$ cat src/rtl/mem_arb_pkg.sv
// mem_arb_pkg: shared state encoding and constants for mem_arbiter and its helpers.
package mem_arb_pkg;
    localparam logic [2:0] ST_IDLE   = 3'd0;
    localparam logic [2:0] ST_IRD    = 3'd1;
    localparam logic [2:0] ST_DRD    = 3'd2;
    localparam logic [2:0] ST_DWR    = 3'd3;
    localparam logic [2:0] ST_RMW_RD = 3'd4;
    localparam logic [2:0] ST_RMW_WR = 3'd5;
    localparam logic [3:0] BYTE_EN_FULL = 4'b1111;
    typedef enum logic [2:0] {
        IDLE   = ST_IDLE,
        IRD    = ST_IRD,
        DRD    = ST_DRD,
        DWR    = ST_DWR,
        RMW_RD = ST_RMW_RD,
        RMW_WR = ST_RMW_WR
    } state_t;
endpackage

$ cat src/rtl/byte_merge.sv
// byte_merge: per-lane select between an old and a new 32-bit word.
//   old_word : word currently held in memory
//   new_word : lane-aligned replacement data
//   en       : lane enables, bit b selects new_word for byte b
//   merged   : resulting word
module byte_merge (
    input  logic [31:0] old_word,
    input  logic [31:0] new_word,
    input  logic [3:0]  en,
    output logic [31:0] merged
);
    for (genvar b = 0; b < 4; b++) begin : g_lane
        assign merged[8*b +: 8] = en[b] ? new_word[8*b +: 8] : old_word[8*b +: 8];
    end
endmodule

$ cat src/rtl/mem_arbiter.sv
// mem_arbiter: round-robin fetch/data arbiter for a single-port word RAM with read-modify-write partial stores.
//   clk, resetN                   : clock, synchronous active-low reset
//   iReq, iAddr, iReady, iData    : instruction-fetch port
//   dReq, dWe, dAddr, dWdata,
//   dByteEn, dReady, dRdata       : load/store port
//   memAddress, memDataIn,
//   memWriteEnable, memDataOut    : RAM port (read data registered, one cycle latency)
module mem_arbiter
    import mem_arb_pkg::*;
(
    input  logic        clk,
    input  logic        resetN,
    input  logic        iReq,
    input  logic [31:0] iAddr,
    output logic        iReady,
    output logic [31:0] iData,
    input  logic        dReq,
    input  logic        dWe,
    input  logic [31:0] dAddr,
    input  logic [31:0] dWdata,
    input  logic [3:0]  dByteEn,
    output logic        dReady,
    output logic [31:0] dRdata,
    output logic [31:0] memAddress,
    output logic [31:0] memDataIn,
    output logic        memWriteEnable,
    input  logic [31:0] memDataOut
);
    state_t      state;
    logic        prio_d;
    logic        idle;
    logic        d_win;
    logic        full;
    logic        wr_full;
    logic [31:0] addr_sel;
    logic [31:0] merged;

    byte_merge u_merge (
        .old_word (memDataOut),
        .new_word (dWdata),
        .en       (dByteEn),
        .merged   (merged)
    );

    always_comb begin
        idle     = state == IDLE;
        // data wins alone, or on a tie when it holds priority
        d_win    = dReq & (~iReq | prio_d);
        full     = dByteEn == BYTE_EN_FULL;
        wr_full  = idle & d_win & dWe & full;
        addr_sel = (d_win ? dAddr : iAddr) & ~32'h3;
        // everything is gated by resetN so an interrupted RMW can never write
        memAddress     = !resetN ? 32'h0 :
                         idle && (iReq || dReq) ? addr_sel :
                         state == RMW_RD ? dAddr & ~32'h3 : 32'h0;
        memWriteEnable = resetN & (wr_full | (state == RMW_RD));
        memDataIn      = !resetN ? 32'h0 : wr_full ? dWdata : state == RMW_RD ? merged : 32'h0;
        iReady = resetN & (state == IRD);
        dReady = resetN & (state == DRD || state == DWR || state == RMW_WR);
        iData  = iReady ? memDataOut : 32'h0;
        dRdata = dReady && state == DRD ? memDataOut : 32'h0;
    end

    always_ff @(posedge clk) begin
        if (!resetN) begin
            state  <= IDLE;
            prio_d <= 1'b1;
        end else begin
            case (state)
                IDLE: if (iReq || dReq) begin
                    state <= !d_win ? IRD : !dWe ? DRD : full ? DWR : RMW_RD;
                    // the loser of a tie gets priority next time
                    if (iReq && dReq) prio_d <= ~d_win;
                end
                RMW_RD:  state <= RMW_WR;
                default: state <= IDLE;
            endcase
        end
    end
endmodule

$ cat config.mk
export PLATFORM = ihp-sg13g2
export DESIGN_NAME = mem_arbiter
export DESIGN_NICKNAME = d
export VERILOG_FILES = /design/src/rtl/mem_arb_pkg.sv /design/src/rtl/byte_merge.sv /design/src/rtl/mem_arbiter.sv
export SDC_FILE = /design/constraint.sdc
export NUM_CORES = 1
export LEC_CHECK = 0
export BUFFER_PORTS_ARGS = -buffer_cell sg13g2_buf_4
export CORE_ASPECT_RATIO = 1.5
export CORE_UTILIZATION = 35
export CTS_CLUSTER_DIAMETER = 150
export DETAILED_ROUTE_END_ITERATION = 6
export PLACE_DENSITY = 0.79
export SYNTH_ARGS = -nofsm -noshare
export SYNTH_HDL_FRONTEND = slang
export SYNTH_SLANG_ARGS = --single-unit
$ cat constraint.sdc
create_clock -name clk -period 0.9 [get_ports clk]
set_input_delay 0.09 -clock clk [delete_from_list [all_inputs] [get_ports clk]]
set_output_delay 0.09 -clock clk [all_outputs]
set_load 0.01 [all_outputs]
# == After elaboration in Yosys (flattened, before gate mapping) ==
# Index checks and enable logic that the tools add are counted.
# word_totals
regBits,4
n_memories,0
output_inout_bits,131
rom_bits,0
inputBits,137
ram_bits,0
wordCells,46
latch_bits,0
# op_classes
n_div,0
mux,18
n_eq_ne,7
addsub,0
shift,0
n_bitwise,11
magnitude_cmp,0
mul,0
reduce_logical,8
# ops
op,count
$mux 32,9
$mux 8,4
$mux 3,4
$and 1x1->1,7
$eq 3x2->1 const B,2
$eq 3x3->1 const B,2
$pmux 3 s2,1
$eq 4x4->1 const B,1
$eq 3x1->1 const B,1
$logic_and 1x1->1,3
$logic_not 3->1,1
$logic_or 1x1->1,3
$reduce_and 3->1,1
$ne 2x1->1 const B,1
$not 1->1,2
$or 1x1->1,2

# == Depth between registers and ports, before layout ==
# Gate-level depths: netlist of run 1.
# logic_depth
ltp_word,8
ltp_mapped,6
depth_no_buf,3

# == Hierarchy ==
# Synthesis of run 1 repeated with hierarchy kept, for this count alone.
# unflattened
hier_cells,412
area_unflattened_um2,4612.2
# by_module_without_submodules
mod,seq_area_each_um2,cells_each,area_per_inst_um2,instances
mem_arbiter,196.0,376,3850.2,1
byte_merge,0.0,36,762.0,1

# == Worst setup path after synthesis of run 1 ==
# Ideal clock, no wire load.
# synth_path
path_kind,reg-to-output
startpoint,register state[2]
endpoint,output dRdata[10]
setup_slack_ns,-0.045
arrival_time_ns,0.855
path_buffers,2
required_time_ns,0.810
path_stages_with_launch,5
cell_sequence,dfrbpq_1 > buf_16 > nor4_2 > buf_8 > and2_1
# synth_via
elab_chain_cells,6
elab_cells_between_ends,8
classes_between,3 x eq/ne; 1 x mux; 1 x bitwise; 3 x reduce/logical
# synth_lines
element,line,text
start: declaration,mem_arbiter.sv:29,state_t state;
start signal: assignment,mem_arbiter.sv:71,state <= !d_win ? IRD : !dWe ? DRD : full ? DWR : RMW_RD;
$eq 3x2->1 (on tied branches),"mem_arbiter.sv:59, mem_arbiter.sv:61",
$logic_or 1x1->1 (2 in a row),mem_arbiter.sv:59,dReady = resetN & (state == DRD || state == DWR || state == RMW_WR);
$and 1x1->1,mem_arbiter.sv:59,
$logic_and 1x1->1 (*),mem_arbiter.sv:61,dRdata = dReady && state == DRD ? memDataOut : 32'h0;
$mux 32 (*),mem_arbiter.sv:61,
end: declaration,mem_arbiter.sv:23,"output logic [31:0] dRdata,"
# Every way passes the cells marked *; elsewhere a longest branch is shown, timed or not.

# == Worst setup path after layout of run 1 ==
# layout_path
startpoint,register state[2]
endpoint,output dRdata[28]
# Same word-level chain as after synthesis.

==> metrics.txt, run 1 <==
clock-pin slew on the worst setup and hold paths=around 0.030 ns; Sw Ratio=35.2%; Core Footprint=12700 sq um; Port Buffers=261; Yosys reg bits=4; crit start category=flop; Final period util=132%; pin count of the biggest net entering global routing=9; dominant cell type by area after synthesis=and2_1; Worst Path Required=0.81 ns; Inst Count DP=a little over 700; Peak VDD IR=between 4 and 5 mV; Tightest Hold Check Type=input pin to flop; CTS buffer count=3; Seq pwr share=11.2%; Setup TNS=-29.70 ns; wl on Metal2=12800 um; Sink Count=4; post-synth top area share=roughly 19%; Worst-Skew Late Latency=0.16 ns; worst endpoint data arrival time=1.10 ns; synthesis-to-layout area growth=120%; crit-path cells=buf_2 -> nor4_2 -> buf_4 -> buf_8 -> and2_1 -> buf_8; Routed Metal4 length=1580 um; slowest CP cell=dfrbpq_2; DR vias/cell=6.10; Max-slew headroom=90.6%; Routed WL=about 24000 um; All-Layer GR Usage=about an eighth; commonest cells after routing, fill and taps aside=215 x buf_4, 90 x buf_8, 86 x and2_1, 49 x buf_1; vias in the first global route=4346; GPL Wtd Cong=between 0.6 and 0.7; CP endpoint kind=primary output; layout cell share with drive strength beyond 1=roughly half; vias post-DR=4504; Net Switching=roughly 850 uW; clock tree buffer depth=2; Synthesis Warnings=1; most common cell after layout, fill and taps aside=buf_4; CP max FO=8; Yosys cell types=31; Main synth FF type=dfrbpq_1; GR Overflow Total=0; post-route minimum period=1.19 ns; first-pass GRT wire length=32700 um; FILL cells=490; mean post-synth cell area=11.2 sq um; floorplan row count=36; # IOs=268; R2R setup slack=-0.01 ns; Setup violations, final=about 130; max-fanout violation count=0; DR pass1 iterations=5; Worst Skew=0.00215 ns; Post-Synthesis Cell Area=4640 sq um; Iteration-0 DRC Markers=360; Post-DP HPWL=17900 um; internal power=1.56 mW; final cell count without fillers=738; routed len/inst=32.3 um; largest cells by area after synthesis=and2_1 19%, mux2_1 13%, a21o_1 8.2%; CP Class=flop to primary output; Final Hold Fails=0; failing checks=negative setup slack; Max Cap Viol=0; number of nets in the layout=876; clock network power share=7.7%; Root Driver=buf_4; DRC violation count after routing=0; status=finished, violations left; diode count=0; # H-tree levels=1; slowest stage delay, CP=about 0.21 ns; Tapcell Cnt=0; Initial Util=roughly 36%; hold slack final=between 0.15 and 0.2 ns; CP most frequent cell=buf_8; Gate Count Post-Synth=between 400 and 500; WL Metal3=9450 um; Die ar.=22700 sq um; fmax=0.842 GHz; final worst slack=-0.287 ns; Die X-Extent=129 um; Tot Pwr=between 2 and 2.5 mW; post-route ant nets=0; CTS tree=done; sequential area share after synthesis=approximately 4.2%; combinational power share=approximately 81%; antenna violations before repair=0; Final Max Tran Viols=0; worst slew pin tran=0.237 ns; RSZ-0062 raised after global routing=yes; Die H=between 150 and 200 um; pwr/cell area=236 nW/um^2; Lkg Pwr=between 300 and 400 nW
==> metrics by stage <==
step,area [sq um],utilization [%],setup slack [ns]
global route,10200,80.2,-0.357
detailed placement,8730,68.5,-0.125
global placement,8730,68.5,-0.0878
finish,10200,80.2,-0.287
CTS,9870,77.5,-0.248
floorplan,4670,-,0.00438
==> critical path, delay by kind of cell (launching register included) <==
| family | cells | cell delay [ns] |
|---|---|---|
| AND/OR/NAND/NOR | 2 | 0.27 |
| buffers and inverters | 4 | 0.45 |
| flip-flops | 1 | 0.21 |
==> power by group through the flow <==
stage	combinational [mW]	sequential [mW]	clock, mW
after floorplan	0.687	0.267	0
after global placement	1.50	0.268	0
after detailed placement	1.53	0.269	0
after CTS	1.81	0.270	0.187
after global routing	2.06	0.272	0.205
final	1.96	0.270	0.187
==> sequential cells by signal (all words and copies together) (netlist names) <==
register and flops:
state 3, prio_d 1
==> cells in the mapped netlist (all sizes together), types with 2 or more instances <==
cell type,instances
a21o,30
a21oi,3
and2,95
buf,58
dfrbpq,4
dlygate4sd1,2
inv,4
mux2,33
nand2,35
nand2b,4
nand3,35
nand4,34
nor2,2
nor2b,2
nor4,31
o21ai,34
==> path summary, 6_finish.rpt <==
path	cells after the start	endpoint	start
worst max-delay path	6	dRdata[28]	state[2]
worst min-delay path	3	state[0]	iReq
worst max register to register	5	prio_d	state[2]
worst min register to register	4	state[0]	state[0]
==> metal layers <==
| metal | part of all wire [%] | vias to the layer above | global-route usage, % |
|---|---|---|---|
| Metal3 | 40 | 237 | 17.5 |
| Metal2 | 54 | 2162 | 35.5 |
| Metal4 | 6.6 | 0 | 0.481 |
| Metal5 | 0 | - | 0 |
| Metal1 | - | 2105 | - |
==> cell families (layout without fill, tap and decap cells) <==
group	count (synthesis)	count (layout)	share of synthesized area, %
and+or+nand+nor	242	242	49.0
AOI/OAI and AO/OA	68	68	15.7
buffers and inverters	64	385	17.8
muxes	33	33	12.9
DFF	4	4	4.22
other	2	6	0.313
==> cell type report <==
cell class | instances | area, sq um | share of cell area [%]
repair buffers | 377 | 6050 | 59.2
inverters | 4 | 25.4 | 0.249
multi-input cells | 343 | 3840 | 37.6
clock buffers | 4 | 50.8 | 0.498
flip-flops and latches | 4 | 203 | 1.99
tie cells | 6 | 43.5 | 0.427
==> what timing repair did <==
item,CTS,global route
hold buffers,0,0
pin swaps,92,14
setup buffers,9,5
resized for setup,112,39
endpoints found under the setup margin,130,131
Power figures use the tool's default switching activity.
==> run 2, diff against run 1 <==
- clock period: 0.9 -> 1.06 ns (I/O delays scaled with it)
==> run 2 against run 1 <==
  * The run still ends with negative setup slack unresolved
  * Register-to-register slack improved by 0.08 ns
  * Utilization decreased by 0.58 points
  * Sequential share of layout area about the same
  * Worst setup slack improved by 0.069 ns
  * Final cell count increased by 0.41%
  * Routed wire length increased by 0.26%
  * Worst hold slack got worse by 0.0079 ns
  * Critical path depth unchanged
==> metrics.txt, run 2 (same netlist as run 1, synthesis figures left out) <==
status=finished, violations left; failing checks=negative setup slack; GPL Wtd Cong=0.651 (unchanged); first-pass GRT wire length=31100 um (-5.0%); layout cell share with drive strength beyond 1=50.5% (+0.066 points); CP endpoint kind=primary output; Die ar.=22700 sq um (unchanged); internal power=1.31 mW (-16%); slowest CP cell=nor4_2; Post-DP HPWL=18100 um (+0.88%); worst slew pin tran=0.303 ns (+0.0657 ns); Die X-Extent=129 um (unchanged); launch point of the worst path=state[1]; Tightest Hold Check Type=input pin to flop; Worst-Skew Late Latency=0.15 ns (about the same); Initial Util=36.5% (unchanged); worst endpoint data arrival time=1.17 ns (+0.07 ns); CP Buf/Inv Count=4 (unchanged); number of nets in the layout=880 (+0.46%); DR vias/cell=6.05 (-0.89%); final cell count without fillers=741 (+0.41%); pwr/cell area=200 nW/um^2 (-15%); Port Buffers=261 (unchanged); Sink Count=4 (unchanged); CP Class=flop to primary output; DRC violation count after routing=0 (unchanged); Worst Skew=0.00126 ns (-0.000891 ns); Net Switching=716 uW (-16%); clock-pin slew on the worst setup and hold paths=0.03 ns (about the same); CTS buffer count=3 (unchanged); Worst R2R Start=state[0]; clock network power share=6.9% (-0.8 points); Largest delay share family, worst path=buffers and inverters; CTS tree=done; Core Footprint=12700 sq um (unchanged); Max-slew headroom=87.9% (-2.6 points); GR Overflow Total=0 (unchanged); combinational power share=81.7% (+0.6 points); max reg flops=3 (unchanged); commonest cells after routing, fill and taps aside=225 x buf_4, 87 x and2_1, 76 x buf_8, 51 x buf_1; placed inst area=8630 sq um (-1.1%); DR pass1 iterations=4 (-1); hold path start=dReq; Reg with most FFs=state; Iteration-0 DRC Markers=398 (+11%); Seq pwr share=11.4% (+0.2 points); Lkg Pwr=310 nW (-0.96%); Peak VDD IR=2.03 mV (-56%); slowest stage delay, CP=0.27 ns (+0.06 ns); Max Cap Viol=0 (unchanged); # IOs=268 (unchanged); FILL cells=514 (+4.9%); fmax=between 0.7 and 0.8 GHz; antenna violations before repair=0 (unchanged); Final Max Tran Viols=0 (unchanged); register area=203 sq um (unchanged); Inst Count DP=719 (-0.42%); CP most frequent cell=buf_8; routed len/inst=32.3 um (-0.15%); Final period util=121%; clock tree buffer depth=2 (unchanged); diode count=0 (unchanged); Die H=176 um (unchanged); vias post-DR=4482 (-0.49%); crit start category=flop; pin count of the biggest net entering global routing=9 (unchanged); # H-tree levels=1 (unchanged); Worst Path Required=0.95 ns (+0.14 ns); multi-input logic area=3850 sq um (+0.33%); floorplan row count=36 (unchanged); Tapcell Cnt=0 (unchanged); Routed WL=23900 um (+0.26%); final worst slack=-0.219 ns (+0.0686 ns); vias in the first global route=4108 (-5.5%); post-route cell area=10100 sq um (-0.73%); post-route minimum period=1.28 ns; CP max FO=8 (unchanged); post-route ant nets=0 (unchanged); crit-path cells=inv_2 -> nor4_2 -> buf_2 -> buf_8 -> and2_1 -> buf_8; Setup violations, final=124 (-3.9%); RSZ-0062 raised after global routing=yes; Final Hold Fails=0 (unchanged); All-Layer GR Usage=12.2% (-0.73 points); Root Driver=buf_4; Sw Ratio=35.2% (about the same); max-fanout violation count=0 (unchanged); Largest regs=state: 3 flops, prio_d: 1 flops; most common cell after layout, fill and taps aside=buf_4; synthesis-to-layout area growth=118%
run 2: power by group through the flow:
stage	logic (mW)	clock network [mW]	registers, mW
after floorplan	0.583	0	0.226
after global placement	1.22	0	0.228
after detailed placement	1.26	0	0.228
after CTS	1.48	0.144	0.231
after global routing	1.75	0.153	0.232
final	1.66	0.140	0.231
run 2: cell type report:
type | count | area share (%)
multi-input combinational | 343 | 38.0
tie | 6 | 0.430
timing repair buffer | 381 | 58.9
clock buffer | 3 | 0.430
inverter | 4 | 0.269
sequential | 4 | 2.01
run 2: worst min-delay path, stage by stage:
cell	delay, ns
buf_4	0.07
nand4_1	0.04
o21ai_1	0.05
run 2: timing repair:
item,in CTS,in global routing
setup endpoints to repair,116,128
setup buffers,12,12
hold endpoints to repair,0,0
hold buffers,0,0
pin swaps,79,33
gates resized for setup,109,50
run 2: path summary, 6_finish.rpt:
kind                endpoint  slack (ns)  cells past startpoint
setup / recovery  dRdata[25]       -0.22                      6
hold / removal      state[2]        0.15                      3
setup reg to reg      prio_d        0.07                      5
hold reg to reg     state[0]        0.45                      3
run 2: through the flow:
step | setup TNS [ns] | hold slack, ns | utilization [%] | worst slack (ns) | total power, mW
6_report | -13.02 | 0.152 | 79.6 | -0.219 | 2.03
3_5_place_dp | -1.89 | 0.309 | 67.8 | -0.134 | 1.49
2_1_floorplan | 0 | 0.215 | - | 0.0991 | 0.810
4_1_cts | -7.89 | 0.147 | 75.2 | -0.117 | 1.86
3_3_place_gp | -0.316 | 0.307 | 67.7 | -0.0277 | 1.45
5_1_grt | -20.24 | 0.167 | 79.6 | -0.271 | 2.14
run 2: layer usage:
metal   wire length (um)  track usage [%]  up-vias
Metal2             12500             32.9     2105
Metal1                 -                -     2119
Metal4              1880            0.622        0
Metal5                 0                0        -
Metal3              9600             16.9      258
==> run 3, diff against run 2 <==
- BUFFER_PORTS_ARGS: -buffer_cell sg13g2_buf_4 -> -buffer_cell sg13g2_buf_2
- REMOVE_ABC_BUFFERS: not set -> 1
==> run 3 against run 2 <==
  * The run still ends with negative setup slack unresolved
  * Clock-buffer cell count stayed put
  * First-iteration DRC count is 18% lower
  * Routed wire length is 12% lower
  * Clock power is 8% higher
  * Final cell count is 1.8% lower
  * Power is 14% lower
  * Clock skew is 0.00092 ns higher
  * Critical path type unchanged
  * Largest cell class unchanged
  * Largest power group unchanged
==> metrics.txt, run 3 (same netlist as run 1, synthesis figures left out) <==
vias post-DR=4280 (-4.5%); crit start category=flop; Port Buffers=261 (unchanged); Worst Path Required=0.95 ns (about the same); clock-pin slew on the worst setup and hold paths=0.03 ns (about the same); hold slack final=0.170 ns (+0.0184 ns); Root Driver=buf_4; routed len/inst=28.8 um (-11%); CP most frequent cell=buf_8; antenna violations before repair=0 (unchanged); post-route minimum period=1.17 ns (-0.105 ns); fmax=0.852 GHz (+9.0%); Max-slew headroom=90.8% (+2.8 points); layout cell share with drive strength beyond 1=51.0% (+0.49 points); floorplan row count=36 (unchanged); Die X-Extent=129 um (unchanged); CP endpoint kind=primary output; RSZ-0062 raised after global routing=yes; Final Hold Fails=0 (unchanged); WHS Path Cells=3 (unchanged); Die ar.=22700 sq um (unchanged); routing usage on Metal4=0.602% (-0.020 points); # H-tree levels=1 (unchanged); busiest layer in global routing=Metal2; Iteration-0 DRC Markers=326 (-18%); DR vias/cell=5.88 (-2.8%); WL Metal3=10100 um (+4.8%); Inst Count DP=708 (-1.5%); Metal2 usage=27.6% (-5.3 points); DRC violation count after routing=0 (unchanged); Largest regs=state: 3 flops, prio_d: 1 flops; Tightest Hold Check Type=input pin to flop; pwr/cell area=213 nW/um^2 (+6.4%); r2r endpoint=prio_d; DR pass1 iterations=5 (+1); vias in the first global route=4099 (-0.22%); Max Cap Viol=0 (unchanged); slowest stage delay, CP=0.19 ns (-0.08 ns); All-Layer GR Usage=11.5% (-0.68 points); CTS tree=done; worst slew pin tran=0.231 ns (-0.0712 ns); Metal3 GRT Util=18.7% (+1.9 points); Core Footprint=12700 sq um (unchanged); Reg with most FFs=state; slowest CP cell=dfrbpq_2; Worst Skew=0.00218 ns (+0.000918 ns); max-fanout violation count=0 (unchanged); status=finished, violations left; Sink Count=4 (unchanged); Lkg Pwr=370 nW (+19%); CP Depth=6 (unchanged); crit-path cells=or2_1 -> a221oi_1 -> buf_8 -> buf_8 -> a21o_1 -> buf_2; Worst-Skew Late Latency=0.16 ns (about the same); wl on Metal2=9590 um (-23%); GPL Wtd Cong=0.690 (+5.9%); Routed Metal4 length=1290 um (-31%); Initial Util=36.5% (unchanged); Routed WL=21000 um (-12%); CP Buf/Inv Count=3 (-1); worst endpoint data arrival time=1.07 ns (-0.10 ns); Die H=176 um (unchanged); max reg flops=3 (unchanged); most common cell after layout, fill and taps aside=buf_2; final cell count without fillers=728 (-1.8%); hold_buf cts=0 (unchanged); synthesis-to-layout area growth=76.1%; first-pass GRT wire length=29600 um (-4.7%); Final period util=111% (-9.9 points); launch point of the worst path=state[1]; CP Class=flop to primary output; diode count=0 (unchanged); Setup violations, final=123 (-0.81%); commonest cells after routing, fill and taps aside=282 x buf_2, 94 x and2_1, 38 x buf_1, 36 x buf_8; Critical Path Sink=memAddress[17]; Worst R2R Start=state[2]; # IOs=268 (unchanged); Final Max Tran Viols=0 (unchanged); post-route ant nets=0 (unchanged); final worst slack=-0.113 ns (+0.105 ns); number of nets in the layout=867 (-1.5%); Post-DP HPWL=17300 um (-4.2%); clock tree buffer depth=2 (unchanged); CP max FO=6 (-2); pin count of the biggest net entering global routing=9 (unchanged); R2R setup slack=0.06 ns (about the same); Largest delay share family, worst path=buffers and inverters; Tapcell Cnt=0 (unchanged); CTS buffer count=3 (unchanged); Peak VDD IR=2.40 mV (+18%); failing checks=negative setup slack; GR Overflow Total=0 (unchanged); FILL cells=655 (+27%); Reg2Reg Depth=6 (+1)
==> run 3: tightest hold or removal path: cells and delay by family <==
kind | cells | cell delay [ns]
simple gates | 1 | 0.05
buf+inv | 1 | 0.09
compound gates | 1 | 0.05
==> run 3: area by class of cell <==
type	instances	area (sq um)	share of cell area, %
clock buffer	3	43.5	0.533
multi-input combinational	343	3880	47.4
sequential	4	203	2.49
inverter	4	27.2	0.333
tie	6	43.5	0.533
timing repair buffer	368	3980	48.7
==> run 3: stage by stage <==
step                setup TNS (ns)  area [sq um]  power (mW)  util, %  setup slack [ns]
detailed placement         -0.0964          7160        1.27     56.2           -0.0144
global route                -16.42          8180        1.84     64.2            -0.172
floorplan                   -90.08          3870       0.636        -             -1.54
finish                       -8.49          8180        1.74     64.2            -0.113
CTS                          -6.52          7840        1.62     61.5            -0.105
global placement                 0          7160        1.24     56.2          0.000229
==> run 3: where the power goes <==
part / total, mW / switching [mW] / internal [mW]
logic: 1.36 / 0.624 / 0.740
clock network: 0.151 / 0.0478 / 0.103
registers: 0.228 / 0.00806 / 0.220
==> run 3: worst min-delay path by stage <==
stage,from,end,slack (ns)
3_3_place_gp,dReq,state[0],0.33
5_1_grt,dReq,state[2],0.19
2_1_floorplan,resetN,state[0],0.19
4_1_cts,dReq,state[2],0.17
3_5_place_dp,dReq,state[0],0.34
6_report,dReq,state[2],0.17
==> run 3: timing repair <==
item	in CTS	in global routing
endpoints found under the hold margin	0	0
endpoints found under the setup margin	120	124
pin swaps	59	28
setup buffers	10	10
resized for setup	82	33
==> run 3: routing by layer <==
metal | vias to the layer above | share of wire (%)
Metal1 | 2083 | -
Metal2 | 1981 | 46
Metal4 | 4 | 6.2
Metal3 | 212 | 48
Metal5 | - | 0.16
